$ cat config.mk
export PLATFORM = asap7
export DESIGN_NAME = seq_restoring_divider
export DESIGN_NICKNAME = d
export VERILOG_FILES = /design/src/rtl/arith_seq_pkg.sv /design/src/rtl/seq_restoring_divider_div_step.sv /design/src/rtl/seq_restoring_divider.sv
export SDC_FILE = /design/constraint.sdc
export NUM_CORES = 1
export LEC_CHECK = 0
export ABC_AREA = 1
export BUFFER_PORTS_ARGS = -buffer_cell BUFx4_ASAP7_75t_R
export CORE_MARGIN = 1
export CORE_UTILIZATION = 44
export CORNER = BC
export CTS_BUF_LIST = BUFx8_ASAP7_75t_R
export CTS_CLUSTER_DIAMETER = 8
export DETAILED_ROUTE_END_ITERATION = 12
export PLACE_DENSITY = 0.67
export SYNTH_ARGS = -nofsm -noshare
export SYNTH_HDL_FRONTEND = slang
export SYNTH_SLANG_ARGS = --single-unit
$ cat constraint.sdc
# times in ps, capacitances in fF
create_clock -name clk -period 250 [get_ports clk]
set_clock_uncertainty 10 [all_clocks]
set_input_delay 25 -clock clk [delete_from_list [all_inputs] [get_ports clk]]
set_output_delay 25 -clock clk [all_outputs]
set_load 0.5 [all_outputs]
$ cat src/rtl/arith_seq_pkg.sv
// ----------------------------------------------------------------------------
// arith_seq_pkg
// Shared definitions for the sequential arithmetic units (shift-add multiplier
// and restoring divider).
//   - FSM state encoding used by both units
//   - start/done handshake polarity constants
//   - small helpers for decoding the FSM state
// No ports: this is a package.
// ----------------------------------------------------------------------------
package arith_seq_pkg;

  // Common three-state controller: wait for start, iterate, report result.
  typedef enum logic [1:0] {
    S_IDLE = 2'd0,
    S_CALC = 2'd1,
    S_DONE = 2'd2
  } state_t;

  // Handshake polarities shared with the multiplier.
  localparam logic START_ASSERTED = 1'b1;
  localparam logic DONE_ASSERTED  = 1'b1;
  localparam logic BUSY_ASSERTED  = 1'b1;

  // Unit is busy whenever it is not waiting for a request.
  function automatic logic state_is_busy(input state_t s);
    return (s != S_IDLE) ? BUSY_ASSERTED : ~BUSY_ASSERTED;
  endfunction

  // done is a one-cycle pulse that coincides with the DONE state.
  function automatic logic state_is_done(input state_t s);
    return (s == S_DONE) ? DONE_ASSERTED : ~DONE_ASSERTED;
  endfunction

endpackage : arith_seq_pkg

$ cat src/rtl/seq_restoring_divider_div_step.sv
// ----------------------------------------------------------------------------
// div_step
// One iteration of unsigned restoring division (purely combinational).
//   {R,Q} is shifted left by one, the divisor is trial-subtracted from the new
//   partial remainder, and the subtraction is kept only if it did not borrow.
//   The incoming quotient bit is 1 when the subtraction is kept.
// Ports:
//   i_r  [W:0]    partial remainder before the step
//   i_q  [W-1:0]  dividend/quotient shift register before the step
//   i_d  [W-1:0]  divisor
//   o_r  [W:0]    partial remainder after the step
//   o_q  [W-1:0]  quotient shift register after the step
// ----------------------------------------------------------------------------
module div_step #(
  parameter int unsigned W = 4
) (
  input  logic [W:0]   i_r,
  input  logic [W-1:0] i_q,
  input  logic [W-1:0] i_d,
  output logic [W:0]   o_r,
  output logic [W-1:0] o_q
);

  localparam int unsigned RQ_W = 2 * W + 1;

  logic [RQ_W-1:0] w_rq;
  logic [RQ_W-1:0] w_rq_sh;
  logic [W:0]      w_r_sh;
  logic [W-1:0]    w_q_sh;
  logic [W:0]      w_trial;

  // Shift the combined {R,Q} register left by one.
  always_comb begin
    w_rq    = {i_r, i_q};
    w_rq_sh = w_rq << 1;
    w_r_sh  = w_rq_sh[RQ_W-1:W];
    w_q_sh  = w_rq_sh[W-1:0];
  end

  // Trial subtraction W+1 bits wide; the MSB acts as the borrow flag because
  // the shifted remainder is always below twice the divisor.
  always_comb begin
    w_trial = w_r_sh - {1'b0, i_d};
  end

  // Keep the difference when no borrow occurred, otherwise restore.
  always_comb begin
    o_r = w_r_sh;
    o_q = w_q_sh;
    if (!w_trial[W]) begin
      o_r = w_trial;
      o_q = w_q_sh | W'(1);
    end
  end

endmodule : div_step

$ cat src/rtl/seq_restoring_divider.sv
// ----------------------------------------------------------------------------
// seq_restoring_divider
// Sequential unsigned restoring divider producing one quotient bit per clock.
// Uses the same start/busy/done handshake as the shift-add multiplier.
// Ports:
//   clk        clock, rising edge
//   rst        synchronous active-high reset; aborts any division in flight
//   start      request, sampled only while idle
//   dividend   numerator, latched when the request is accepted
//   divisor    denominator, latched when the request is accepted
//   busy       high while not idle
//   done       one-cycle pulse when results are valid
//   quotient   result, held until the next result is written or reset
//   remainder  result, held like quotient
//   div_by_0   flags a zero divisor; written and held with the results
// ----------------------------------------------------------------------------
module seq_restoring_divider
  import arith_seq_pkg::*;
#(
  parameter int unsigned W = 4
) (
  input  logic         clk,
  input  logic         rst,
  input  logic         start,
  input  logic [W-1:0] dividend,
  input  logic [W-1:0] divisor,
  output logic         busy,
  output logic         done,
  output logic [W-1:0] quotient,
  output logic [W-1:0] remainder,
  output logic         div_by_0
);

  localparam int unsigned       CNT_W    = $clog2(W + 1);
  localparam logic [CNT_W-1:0]  LAST_CNT = CNT_W'(W - 1);

  // FSM
  state_t r_state;
  state_t w_state_nxt;

  // Iteration datapath
  logic [W:0]       r_rem;
  logic [W-1:0]     r_q;
  logic [W-1:0]     r_d;
  logic [CNT_W-1:0] r_cnt;
  logic [W:0]       w_rem_nxt;
  logic [W-1:0]     w_q_nxt;

  // Registered outputs
  logic         r_busy;
  logic         r_done;
  logic [W-1:0] r_quotient;
  logic [W-1:0] r_remainder;
  logic         r_div_by_0;

  // Decoded control
  logic w_divisor_zero;
  logic w_accept;
  logic w_load;
  logic w_load_zero;
  logic w_step;
  logic w_last;

  // One restoring iteration on the current datapath contents.
  div_step #(
    .W (W)
  ) u_div_step (
    .i_r (r_rem),
    .i_q (r_q),
    .i_d (r_d),
    .o_r (w_rem_nxt),
    .o_q (w_q_nxt)
  );

  // State register.
  always_ff @(posedge clk) begin
    if (rst) begin
      r_state <= S_IDLE;
    end else begin
      r_state <= w_state_nxt;
    end
  end

  // Next-state logic. A zero divisor skips the iteration entirely.
  always_comb begin
    w_state_nxt = r_state;
    case (r_state)
      S_IDLE: begin
        if (start == START_ASSERTED) begin
          w_state_nxt = (divisor == '0) ? S_DONE : S_CALC;
        end
      end
      S_CALC: begin
        if (r_cnt == LAST_CNT) begin
          w_state_nxt = S_DONE;
        end
      end
      S_DONE: begin
        w_state_nxt = S_IDLE;
      end
      default: begin
        w_state_nxt = S_IDLE;
      end
    endcase
  end

  // Output/control decode from the current state and inputs.
  always_comb begin
    w_divisor_zero = 1'b0;
    w_accept       = 1'b0;
    w_load         = 1'b0;
    w_load_zero    = 1'b0;
    w_step         = 1'b0;
    w_last         = 1'b0;

    w_divisor_zero = (divisor == '0);
    w_accept       = (r_state == S_IDLE) && (start == START_ASSERTED);
    w_load         = w_accept && !w_divisor_zero;
    w_load_zero    = w_accept && w_divisor_zero;
    w_step         = (r_state == S_CALC);
    w_last         = w_step && (r_cnt == LAST_CNT);
  end

  // Operand/iteration registers; operands are only sampled on acceptance.
  always_ff @(posedge clk) begin
    if (rst) begin
      r_rem <= '0;
      r_q   <= '0;
      r_d   <= '0;
      r_cnt <= '0;
    end else if (w_load) begin
      r_rem <= '0;
      r_q   <= dividend;
      r_d   <= divisor;
      r_cnt <= '0;
    end else if (w_step) begin
      r_rem <= w_rem_nxt;
      r_q   <= w_q_nxt;
      r_cnt <= r_cnt + CNT_W'(1);
    end
  end

  // Result registers change only when a result is produced.
  always_ff @(posedge clk) begin
    if (rst) begin
      r_quotient  <= '0;
      r_remainder <= '0;
      r_div_by_0  <= 1'b0;
    end else if (w_load_zero) begin
      r_quotient  <= '1;
      r_remainder <= dividend;
      r_div_by_0  <= 1'b1;
    end else if (w_last) begin
      r_quotient  <= w_q_nxt;
      r_remainder <= w_rem_nxt[W-1:0];
      r_div_by_0  <= 1'b0;
    end
  end

  // busy/done are registered from the next state so they line up with it.
  always_ff @(posedge clk) begin
    if (rst) begin
      r_busy <= 1'b0;
      r_done <= 1'b0;
    end else begin
      r_busy <= state_is_busy(w_state_nxt);
      r_done <= state_is_done(w_state_nxt);
    end
  end

  assign busy      = r_busy;
  assign done      = r_done;
  assign quotient  = r_quotient;
  assign remainder = r_remainder;
  assign div_by_0  = r_div_by_0;

endmodule : seq_restoring_divider
=== Word-level counts from Yosys, hierarchy flattened ===
Index checks and enable logic that the tools add are counted.

* $add $sub $neg: 2
* Equal/unequal tests: 3
* Multiplexer cells: 16
* Reductions and logical operators: 11

{| class="wikitable"
|+ Operators with widths
! kind !! count
|-
| $mux 4 || 7
|-
| $mux 2 || 3
|-
| $reduce_bool 2->1 || 3
|-
| $mux 1 || 5
|-
| $sub 5x4->5 || 1
|-
| $logic_and 1x1->1 || 4
|-
| $logic_not 4->1 || 1
|-
| $pmux 2 s2 || 1
|-
| $add 3x1->3 const B || 1
|-
| $eq 3x2->1 const B || 1
|-
| $eq 2x1->1 const B || 1
|-
| $eq 2x2->1 const B || 1
|-
| $logic_not 2->1 || 1
|-
| $reduce_or 2->1 || 1
|-
| $logic_not 1->1 || 1
|}

* Register bits: 28
* Input port bits: 11
* Output and inout bits: 11
* Word-level logic and storage cells: 42

=== Longest topological paths before layout ===
Gate-level depths: netlist of run 1.

* Word-level depth: 6
* Mapped depth: 10
* Mapped depth without buffers: 10

=== By module ===
A second synthesis of run 1 with hierarchy kept.

* Cells, all modules: 205
* Area, all modules: 25.180 um^2

{| class="wikitable"
|+ Modules (own cells, without submodules)
! module !! instances !! cells each !! area an instance (um^2) !! sequential area each (um^2)
|-
| seq_restoring_divider || 1 || 162 || 20.616 || 8.165
|-
| div_step || 1 || 43 || 4.564 || 0.000
|}

=== Least setup slack after synthesis of run 1 ===
OpenSTA, ideal clock, no wires.

* Path kind: flip-flop to flip-flop
* Start point: reg r_q[3]
* End point: reg r_quotient[0] (netlist: quotient[0])
* Setup time: 15.1 ps
* Arrival time: 192.2 ps
* Required time: 224.9 ps
* Setup slack: 32.7 ps
* Stages on the path, launching flop included: 10
* Buffers on the path: 0
* Clock period less this slack: 217.3 ps
* Cells stage by stage: DFFHQNx1 > INVx1 > NOR2x1 > FAx1 > OAI21x1 > INVx2 > OAI21x1 > NAND2x2 > AND3x1 > OA21x2

* Cells in the longest elaborated chain, start to end: 4

{| class="wikitable"
|+ RTL lines
! element !! line !! RTL
|-
| from (decl) || seq_restoring_divider.sv:43 || <nowiki>logic [W-1:0] r_q;</nowiki>
|-
| from (signal assigned) || seq_restoring_divider.sv:133 || <nowiki>r_q <= dividend;</nowiki>
|-
| from (signal assigned) || seq_restoring_divider.sv:138 || <nowiki>r_q <= w_q_nxt;</nowiki>
|-
| $sub 5x4->5 || seq_restoring_divider_div_step.sv:43 || <nowiki>w_trial = w_r_sh - {1'b0, i_d};</nowiki>
|-
| $mux 1 || seq_restoring_divider_div_step.sv:50 || <nowiki>if (!w_trial[W]) begin</nowiki>
|-
| $mux 4 || seq_restoring_divider.sv:153 || <nowiki>end else if (w_last) begin</nowiki>
|-
| $mux 4 || seq_restoring_divider.sv:149 || <nowiki>end else if (w_load_zero) begin</nowiki>
|-
| to (signal assigned) || seq_restoring_divider.sv:154 || <nowiki>r_quotient <= w_q_nxt;</nowiki>
|-
| to (decl) || seq_restoring_divider.sv:52 || <nowiki>logic [W-1:0] r_quotient;</nowiki>
|}

Every way passes these cells. The select of a mux whose other input is x is not followed.
A chain may end at the register's enable or synchronous reset.

=== Worst setup path in the final report of run 1 ===
* Start point: reg r_q[3]
* End point: reg r_remainder[0] (netlist: remainder[0])

* Cells in the longest elaborated chain, start to end: 4

{| class="wikitable"
|+ RTL lines
! element !! line !! RTL
|-
| $sub 5x4->5 || seq_restoring_divider_div_step.sv:43 ||
|-
| $mux 4 * || seq_restoring_divider_div_step.sv:50 ||
|-
| $mux 4 * || seq_restoring_divider.sv:153 ||
|-
| $mux 4 * || seq_restoring_divider.sv:149 ||
|-
| to (signal assigned) || seq_restoring_divider.sv:151 || <nowiki>r_remainder <= dividend;</nowiki>
|-
| to (signal assigned) || seq_restoring_divider.sv:155 || <nowiki>r_remainder <= w_rem_nxt[W-1:0];</nowiki>
|-
| to (decl) || seq_restoring_divider.sv:53 || <nowiki>logic [W-1:0] r_remainder;</nowiki>
|}

Every way passes the cells marked *; elsewhere a longest branch is shown, timed or not. The select of a mux whose other input is x is not followed.

==> results.toml, run 1 <==
[clock_tree]
htree_num_levels = 1
clock_latency_ps = 37
cts.path.max_buffers = 2
cts_tree = "done"
clock-sinks = 27
cts_root_buffer = "BUFx8"
path_clk_slew_ps = 15
cts_made_buffers = 3
ctsResizeCount = 0

[timing]
worst_slack_ps = 19.5
setup_viol = 0
hold_viol_final = 0
relSlewSlack_pct = 83.6
fin_setup_tns_ps = 0
fin_hold_ws_ps = 7.68
rsz0062_at_grt = "no"
fin_crit_ps = 231
worst_pin_slew_ps = 52.5
fin_crit_sh_pct = 92.2
max_freq_mhz = 4340
slew_viol_final = 0

[grt]
grt_pass1_wl_um = 642
grt_max_degree = 18
grt_overflow = 0
grt_pass1_vias = 1451
grt.total_usage_pct = 6.37

[setup_path]
required_ps = 275
cp.arrival_ps = 255
critPathLaunchType = "register"
end_kind = "register"
startpoint = "r_q[3]"
critPathKind = "register to register"
rr_startpoint = "r_q[3]"
cp_max_fo = 5

[routing]
final_antenna_net_count = 0
wl_m4_um = 28
drc_errors = 0
wl_m3_um = 178
wl_per_cell_um = 1.51
wl_m2_um = 157
vias = 1481
routed_wl_um = 377
drt_first_pass_iters = 2
dr.first_iter.drc_count = 19
vias_per_cell = 5.95

[pwr]
p_int_mw = 0.273
p_per_area_nw_per_um2 = 15500
p_switching_mw = 0.127
combinationalPowerShare_pct = 25.1
peakVddDrop_mv = 4.36
clockPowerShare_pct = 29.2
sequentialPowerShare_pct = 45.7
leakage_nw = 15.9
power_mw = 0.400
switching_share_pct = 31.8

[synthesis]
syn_avg_cell_area_um2 = 0.125
yosysTopAreaCellShare_pct = 36.8
ys_seq_area_share_pct = 36.8
synth_area_leaders = "DFFHQNx1 37%, AOI21x1 12%, AO21x1 6.1%"
syn-num-nets = 184
synth-seq-cells = 27
netlist_area_um2 = 21.4
yosysWarningCount = 1
synth_cell_types = 26
synthCells = 171
synth_top_area_cell = "DFFHQNx1"

[job]
drv_cap = 0

[finish]
num_antenna_cells = 0
layout.nets = 213
area_growth_pct = 20.5
multi_input_area_um2 = 11.5
drive_above_1_share_pct = 27.6
fillers = 247
seq_area_um2 = 7.87
fin_util_pct = 55.3

[floorplanning]
initial_core_util_pct = 45.9
rows = 25
io_pins = 22
fp.dieH_um = 8.97
die_area_um2 = 80.5
die_w_um = 8.97
core_area_um2 = 46.7

[placed_design]
hpwlAfterDp_um = 301
globalplace.congestion = 0.509
port_buffers = 21
place_ws_ps = 25.2

[hold_path]
min_from = "divisor[1]"
hp-class = "input port to register"

[status]
status = "complete, no violations"
[repair_timing]
item | in CTS | in global routing
endpoints found under the hold margin | 9 | 0
setup buffers | 0 | 0
hold buffers | 6 | 0
[flip-flops by register name, summed over array words and instances (netlist names)]
register,flops
quotient,4
r_d,4
r_q,4
r_rem,4
remainder,4
r_cnt,3
r_state,2
busy,1
div_by_0,1
[critical path, cell delays in order (launching register included)]
cell,delay [ps]
DFFHQNx1,45
INVx1,16
NOR2x1,12
FAx1,30
OAI21x1,20
INVx2,9
OAI21x1,15
NAND2x2,19
AOI21x1,15
OAI21x1,14
AOI21x1,7
BUFx2,15
[synthesized netlist by cell type]
cell / count
OAI21x1: 6
XNOR2x2: 1
XOR2x2: 1
OA211x2: 1
FAx1: 2
NOR2x2: 4
BUFx2: 2
OR4x1: 1
NAND2x2: 2
DFFHQNx1: 27
OA21x2: 6
AND3x2: 1
AOI21x1: 22
AND3x1: 8
NOR2x1: 13
INVx3: 2
AND2x4: 1
NAND2x1: 11
AO21x1: 15
INVx1: 30
AOI22x1: 8
INVx2: 3
INVx4: 1
AOI221x1: 1
AND2x2: 1
BUFx6f: 1
[power by group through the flow]
stage	Sequential [mW]	Clock, mW	Combinational, mW
2_1_floorplan	0.188	0	0.0828
3_3_place_gp	0.188	0	0.0980
3_5_place_dp	0.188	0	0.0984
4_1_cts	0.183	0.118	0.101
5_1_grt	0.183	0.122	0.105
6_report	0.183	0.117	0.100
[routing by layer]
layer  vias to the layer above  global-route usage (%)  share of wire, %
M3                          59                    12.2                47
M1                         607                       -                 -
M4                          13                    2.62               7.4
M5                           0                    2.20               3.2
M2                         802                    14.0                42
M7                           -                       0                 0
M6                           0                       0                 0
[cells by family (layout without fill, tap and decap cells)]
family	Yosys count	count (layout)	synth area share, %
adders and majority gates	2	2	1.91
buffers and inverters	39	67	9.40
AOI/OAI and AO/OA	59	59	31.2
DFF	27	27	36.8
xor gates and xnor gates	2	2	1.50
and+or+nand+nor	42	42	19.2
[final cells by class]
cell class                 instances  area share [%]
sequential                        27            30.5
tap                               50            5.65
timing repair buffer              27            10.0
inverter                          36            6.67
multi-input combinational        105            44.7
clock inverter                     1           0.452
clock buffer                       3            2.04
[stage by stage]
stage	cell area (um^2)	instances
2_1_floorplan	21.4	171
4_1_cts	25.8	249
5_1_grt	25.8	249
3_5_place_dp	24.7	239
3_3_place_gp	24.7	239
6_report	25.8	249
[placed cells by master (no fill, tap or decap), types with 2 or more instances in the layout]
master     n
AND3x1     8
DFFHQNx1  27
AOI22x1    8
NOR2x2     4
INVx3      2
NOR2x1    13
AOI21x1   22
OA21x2     6
AO21x1    15
INVx2      3
BUFx2      6
BUFx8      3
INVx1     30
OAI21x1    6
NAND2x2    2
FAx1       2
BUFx4     21
NAND2x1   11
[final timing paths]
kind,to,slack [ps],cells past startpoint
worst max-delay path,remainder[0],19,11
worst min-delay path,r_d[1],8,3
worst max register to register,remainder[0],19,11
worst min register to register,quotient[2],31,1
No activity file was read; power rests on OpenSTA's default activity.
==> inputs of run 2 (changes only) <==
--- a/config.mk
+++ b/config.mk
@@ -7,13 +7,15 @@
 export LEC_CHECK = 0
 export ABC_AREA = 1
 export BUFFER_PORTS_ARGS = -buffer_cell BUFx4_ASAP7_75t_R
+export CELL_PAD_IN_SITES_DETAIL_PLACEMENT = 1
+export CELL_PAD_IN_SITES_GLOBAL_PLACEMENT = 1
 export CORE_MARGIN = 1
 export CORE_UTILIZATION = 44
 export CORNER = BC
 export CTS_BUF_LIST = BUFx8_ASAP7_75t_R
 export CTS_CLUSTER_DIAMETER = 8
 export DETAILED_ROUTE_END_ITERATION = 12
-export PLACE_DENSITY = 0.67
+export PLACE_DENSITY = 0.78
 export SYNTH_ARGS = -nofsm -noshare
 export SYNTH_HDL_FRONTEND = slang
 export SYNTH_SLANG_ARGS = --single-unit
==> run 2 against run 1 <==
Non-clock buffer count shrank 3. Routed wire length grew 11%. Hold slack lost 7.3 ps. Critical path depth shrank 2. Fmax grew 3.2%. Critical endpoint is now quotient[0].
==> results.toml, run 2 (synthesis gave the netlist of run 1 again) <==
[status]
status = "complete, no violations"

[finish]
area_growth_pct = 19.2
multi_input_area_um2 = 11.5
final_area_um2 = 25.5
num_antenna_cells = 0
seq_area_um2 = 7.87
drive_above_1_share_pct = 26.5
fillers = 337
layout_common_cells = "30 x INVx1, 27 x DFFHQNx1, 22 x AOI21x1, 21 x BUFx4, 15 x AO21x1"
layout_commonest_cell = "INVx1"
layout.nets = 210

[timing]
worst_pin_slew_ps = 53.5
max_freq_mhz = 4480
worst_slack_ps = 26.6
rsz0062_at_grt = "no"
fin_crit_ps = 223
slew_viol_final = 0
setup_viol = 0
hold_viol_final = 0
fin_crit_sh_pct = 89.4
fin_setup_tns_ps = 0
relSlewSlack_pct = 83.3

[floorplanning]
fp.dieH_um = 8.97
core_area_um2 = 46.7
io_pins = 22
die_w_um = 8.97
initial_core_util_pct = 45.9
die_area_um2 = 80.5
rows = 25

[setup_path]
required_ps = 269
end_kind = "register"
crit_top_cell = "OAI21x1"
critPathLaunchType = "register"
rr_startpoint = "r_q[3]"
startpoint = "r_q[3]"
critPathSlowestCell = "DFFHQNx1"
cp_max_fo = 5
critPathMaxStageDelay_ps = 45
critPathKind = "register to register"
cp_cell_sequence = "INVx1, NOR2x1, FAx1, OAI21x1, INVx2, OAI21x1, NAND2x2, AND3x1, OA21x2"
cp.arrival_ps = 242

[clock_tree]
cts_made_buffers = 3
clock-sinks = 27
cts_tree = "done"
clock_latency_ps = 36
cts_root_buffer = "BUFx8"
htree_num_levels = 1
cts.path.max_buffers = 2
path_clk_slew_ps = 15

[routing]
wl_per_cell_um = 1.70
routed_wl_um = 418
dr.first_iter.drc_count = 37
wl_m2_um = 183
vias = 1480
drt_first_pass_iters = 3
final_antenna_net_count = 0
wl_m4_um = 16
wl_m3_um = 204
drc_errors = 0
vias_per_cell = 6.02

[placed_design]
port_buffers = 21
globalplace.congestion = 0.516
place_area_um2 = 24.7
place_ws_ps = 22.1
hpwlAfterDp_um = 338

[hold_path]
min_from = "dividend[0]"
hp-class = "input port to register"

[grt]
grt_max_degree = 16
grt.total_usage_pct = 7.03
grt_overflow = 0
grt_pass1_vias = 1551
grt_pass1_wl_um = 699

[job]
drv_cap = 0

[pwr]
p_per_area_nw_per_um2 = 15400
leakage_nw = 15.7
power_mw = 0.392
peakVddDrop_mv = 3.99
[run 2: report_power, final]
| part | total (mW) | internal (mW) | leakage [nW] | switching (mW) |
|---|---|---|---|---|
| Clock | 0.108 | 0.0561 | 0.489 | 0.0523 |
| Sequential | 0.183 | 0.175 | 4.41 | 0.00853 |
| Combinational | 0.101 | 0.0389 | 10.8 | 0.0619 |
[run 2: timing repair]
item,in CTS,in global routing
endpoints found under the hold margin,3,0
setup buffers,0,0
resized for setup,0,0
hold buffers,3,0
[run 2: final timing paths]
path                            slack [ps]  cells after the start            to
worst min-delay path                   0.4                      3  remainder[0]
worst max-delay path                    27                      9   quotient[0]
worst min register to register          32                      1   quotient[2]
worst max register to register          27                      9   quotient[0]
[run 2: per-stage QoR]
stage	cells	util, %	hold WS [ps]
6_report	246	54.7	0.430
5_1_grt	246	54.7	0.0729
4_1_cts	246	54.7	0.248
3_5_place_dp	239	53.0	32.0
3_3_place_gp	239	53.0	31.5
2_1_floorplan	171	-	17.3
[run 2: layout make-up]
cell class	instances	area share, %
multi-input cells	105	45.1
flip-flops and latches	27	30.9
inverters	36	6.74
repair buffers	24	9.26
well taps	50	5.71
clock buffers	3	2.06
clock inverters	1	0.229
[run 2: worst max-delay path: cells and delay by family, from the launching register on]
| family | cells | cell delay, ps |
|---|---|---|
| and+or+nand+nor | 3 | 53 |
| buffers and inverters | 2 | 25 |
| AOI/OAI and AO/OA | 3 | 52 |
| DFF | 1 | 45 |
| adders and majority gates | 1 | 31 |
[run 2: metal layers]
metal	GRT usage, %	part of all wire, %
M7	0	0
M4	1.63	3.8
M2	15.6	44
M3	14.6	49
M5	2.09	2.9
M6	0	0
==> inputs of run 3 (changes only) <==
--- a/config.mk
+++ b/config.mk
@@ -7,7 +7,7 @@
 export LEC_CHECK = 0
 export ABC_AREA = 1
 export BUFFER_PORTS_ARGS = -buffer_cell BUFx4_ASAP7_75t_R
-export CELL_PAD_IN_SITES_DETAIL_PLACEMENT = 1
+export CELL_PAD_IN_SITES_DETAIL_PLACEMENT = 0
 export CELL_PAD_IN_SITES_GLOBAL_PLACEMENT = 1
 export CORE_MARGIN = 1
 export CORE_UTILIZATION = 44
==> run 3 against run 2 <==
Hold slack better by 0.22 ps. Fmax up 0.45%. Setup slack better by 1.0 ps. Critical endpoint unchanged.
==> results.toml, run 3 (synthesis gave the netlist of run 1 again) <==
[status]
status = "complete, no violations"

[setup_path]
required_ps = 269
reg2reg_depth = 9
critPathSlowestCell = "DFFHQNx1"
critPathLaunchType = "register"
rr_startpoint = "r_q[3]"
cp.arrival_ps = 241
reg2reg_to = "quotient[0]"
critPathMaxStageDelay_ps = 45
crit_top_cell = "OAI21x1"
cp_max_fo = 5
cp-endpoint = "quotient[0]"
cp_cell_sequence = "INVx1, NOR2x1, FAx1, OAI21x1, INVx2, OAI21x1, NAND2x2, AND3x1, OA21x2"
end_kind = "register"
critPathKind = "register to register"
rrSetupSlack_ps = 28
startpoint = "r_q[3]"

[grt]
grt_max_degree = 16
grt_pass1_vias = 1464
grt_pass1_wl_um = 644
grt.total_usage_pct = 6.38
grt_overflow = 0

[pwr]
p_switching_mw = 0.122
p_per_area_nw_per_um2 = 15300
p_int_mw = 0.270
clockPowerShare_pct = 27.6
switching_share_pct = 31.1
sequentialPowerShare_pct = 46.7
combinationalPowerShare_pct = 25.7
peakVddDrop_mv = 4.96
leakage_nw = 15.8

[routing]
wl_per_cell_um = 1.55
wl_m2_um = 171
vias_per_cell = 6.02
final_antenna_net_count = 0
routed_wl_um = 385
vias = 1493
wl_m3_um = 179
drt_first_pass_iters = 3
dr.first_iter.drc_count = 17
drc_errors = 0
wl_m4_um = 19

[timing]
fin_crit_ps = 222
rsz0062_at_grt = "no"
worst_pin_slew_ps = 54.8
slew_viol_final = 0
fin_setup_tns_ps = 0
setup_viol = 0
fin_hold_ws_ps = 0.654
worst_slack_ps = 27.6
fin_crit_sh_pct = 89.0
hold_viol_final = 0
max_freq_mhz = 4500
relSlewSlack_pct = 82.9

[placed_design]
port_buffers = 21
place_ws_ps = 23.2
hpwlAfterDp_um = 309
globalplace.congestion = 0.516
dp.cells = 239

[finish]
layout.nets = 212
drive_above_1_share_pct = 27.3
layout_commonest_cell = "INVx1"
layout_common_cells = "30 x INVx1, 27 x DFFHQNx1, 22 x AOI21x1, 21 x BUFx4, 15 x AO21x1"
area_growth_pct = 19.9
fin_util_pct = 55.0
final_cells = 248
num_antenna_cells = 0

[clock_tree]
path_clk_slew_ps = 14
cts.path.max_buffers = 2
clock_latency_ps = 35
ctsResizeCount = 0
htree_num_levels = 1
cts_made_buffers = 3
clock-sinks = 27
cts_root_buffer = "BUFx8"
cts_tree = "done"

[floorplanning]
fp.dieH_um = 8.97
die_area_um2 = 80.5
die_w_um = 8.97
rows = 25
io_pins = 22
initial_core_util_pct = 45.9
core_area_um2 = 46.7

[hold_path]
hp-class = "input port to register"

[job]
drv_cap = 0
run 3: timing repair:
action,CTS,global route
hold buffers,5,0
endpoints found under the hold margin,7,0
setup buffers,0,0
run 3: power groups by stage:
| stage | registers (mW) | clock network, mW | logic [mW] |
|---|---|---|---|
| after CTS | 0.183 | 0.109 | 0.101 |
| after global placement | 0.188 | 0 | 0.0983 |
| final | 0.183 | 0.108 | 0.101 |
| after global routing | 0.184 | 0.113 | 0.105 |
| after detailed placement | 0.189 | 0 | 0.0989 |
| after floorplan | 0.188 | 0 | 0.0828 |
run 3: per-stage QoR:
stage | area [um^2] | total power, mW
CTS | 25.7 | 0.393
floorplan | 21.4 | 0.270
detailed placement | 24.7 | 0.287
finish | 25.7 | 0.392
global placement | 24.7 | 0.287
global route | 25.7 | 0.402
run 3: area by class of cell:
type | count | area, um^2
Fill cell | 266 | 21.0
Multi-Input combinational cell | 105 | 11.5
Sequential cell | 27 | 7.87
Timing Repair Buffer | 26 | 2.51
Inverter | 36 | 1.72
Tap cell | 50 | 1.46
Clock buffer | 3 | 0.525
Clock inverter | 1 | 0.0583
run 3: how the worst min path moves through the flow:
stage,start,to,slack [ps],cells past startpoint
floorplan,dividend[1],r_q[1],17,2
global placement,r_q[1],quotient[2],32,1
detailed placement,r_q[1],quotient[2],32,1
CTS,dividend[0],r_q[0],0.4,3
global route,dividend[0],remainder[0],0.2,3
finish,dividend[0],r_q[0],0.7,3
run 3: metal layers:
layer | global-route usage [%] | part of all wire (%)
M7 | 0 | 0
M6 | 0 | 0
M5 | 2.42 | 3.6
M4 | 1.47 | 4.9
M3 | 12.6 | 46
M2 | 14.6 | 44
run 3: worst max-delay path, delay by kind of cell, from the launching register on:
family                   cells  cell delay, ps
AND/OR/NAND/NOR              3              53
AO/OA/AOI/OAI                3              51
flip-flops                   1              45
adder cells (fa/ha/maj)      1              30
buffers and inverters        2              26
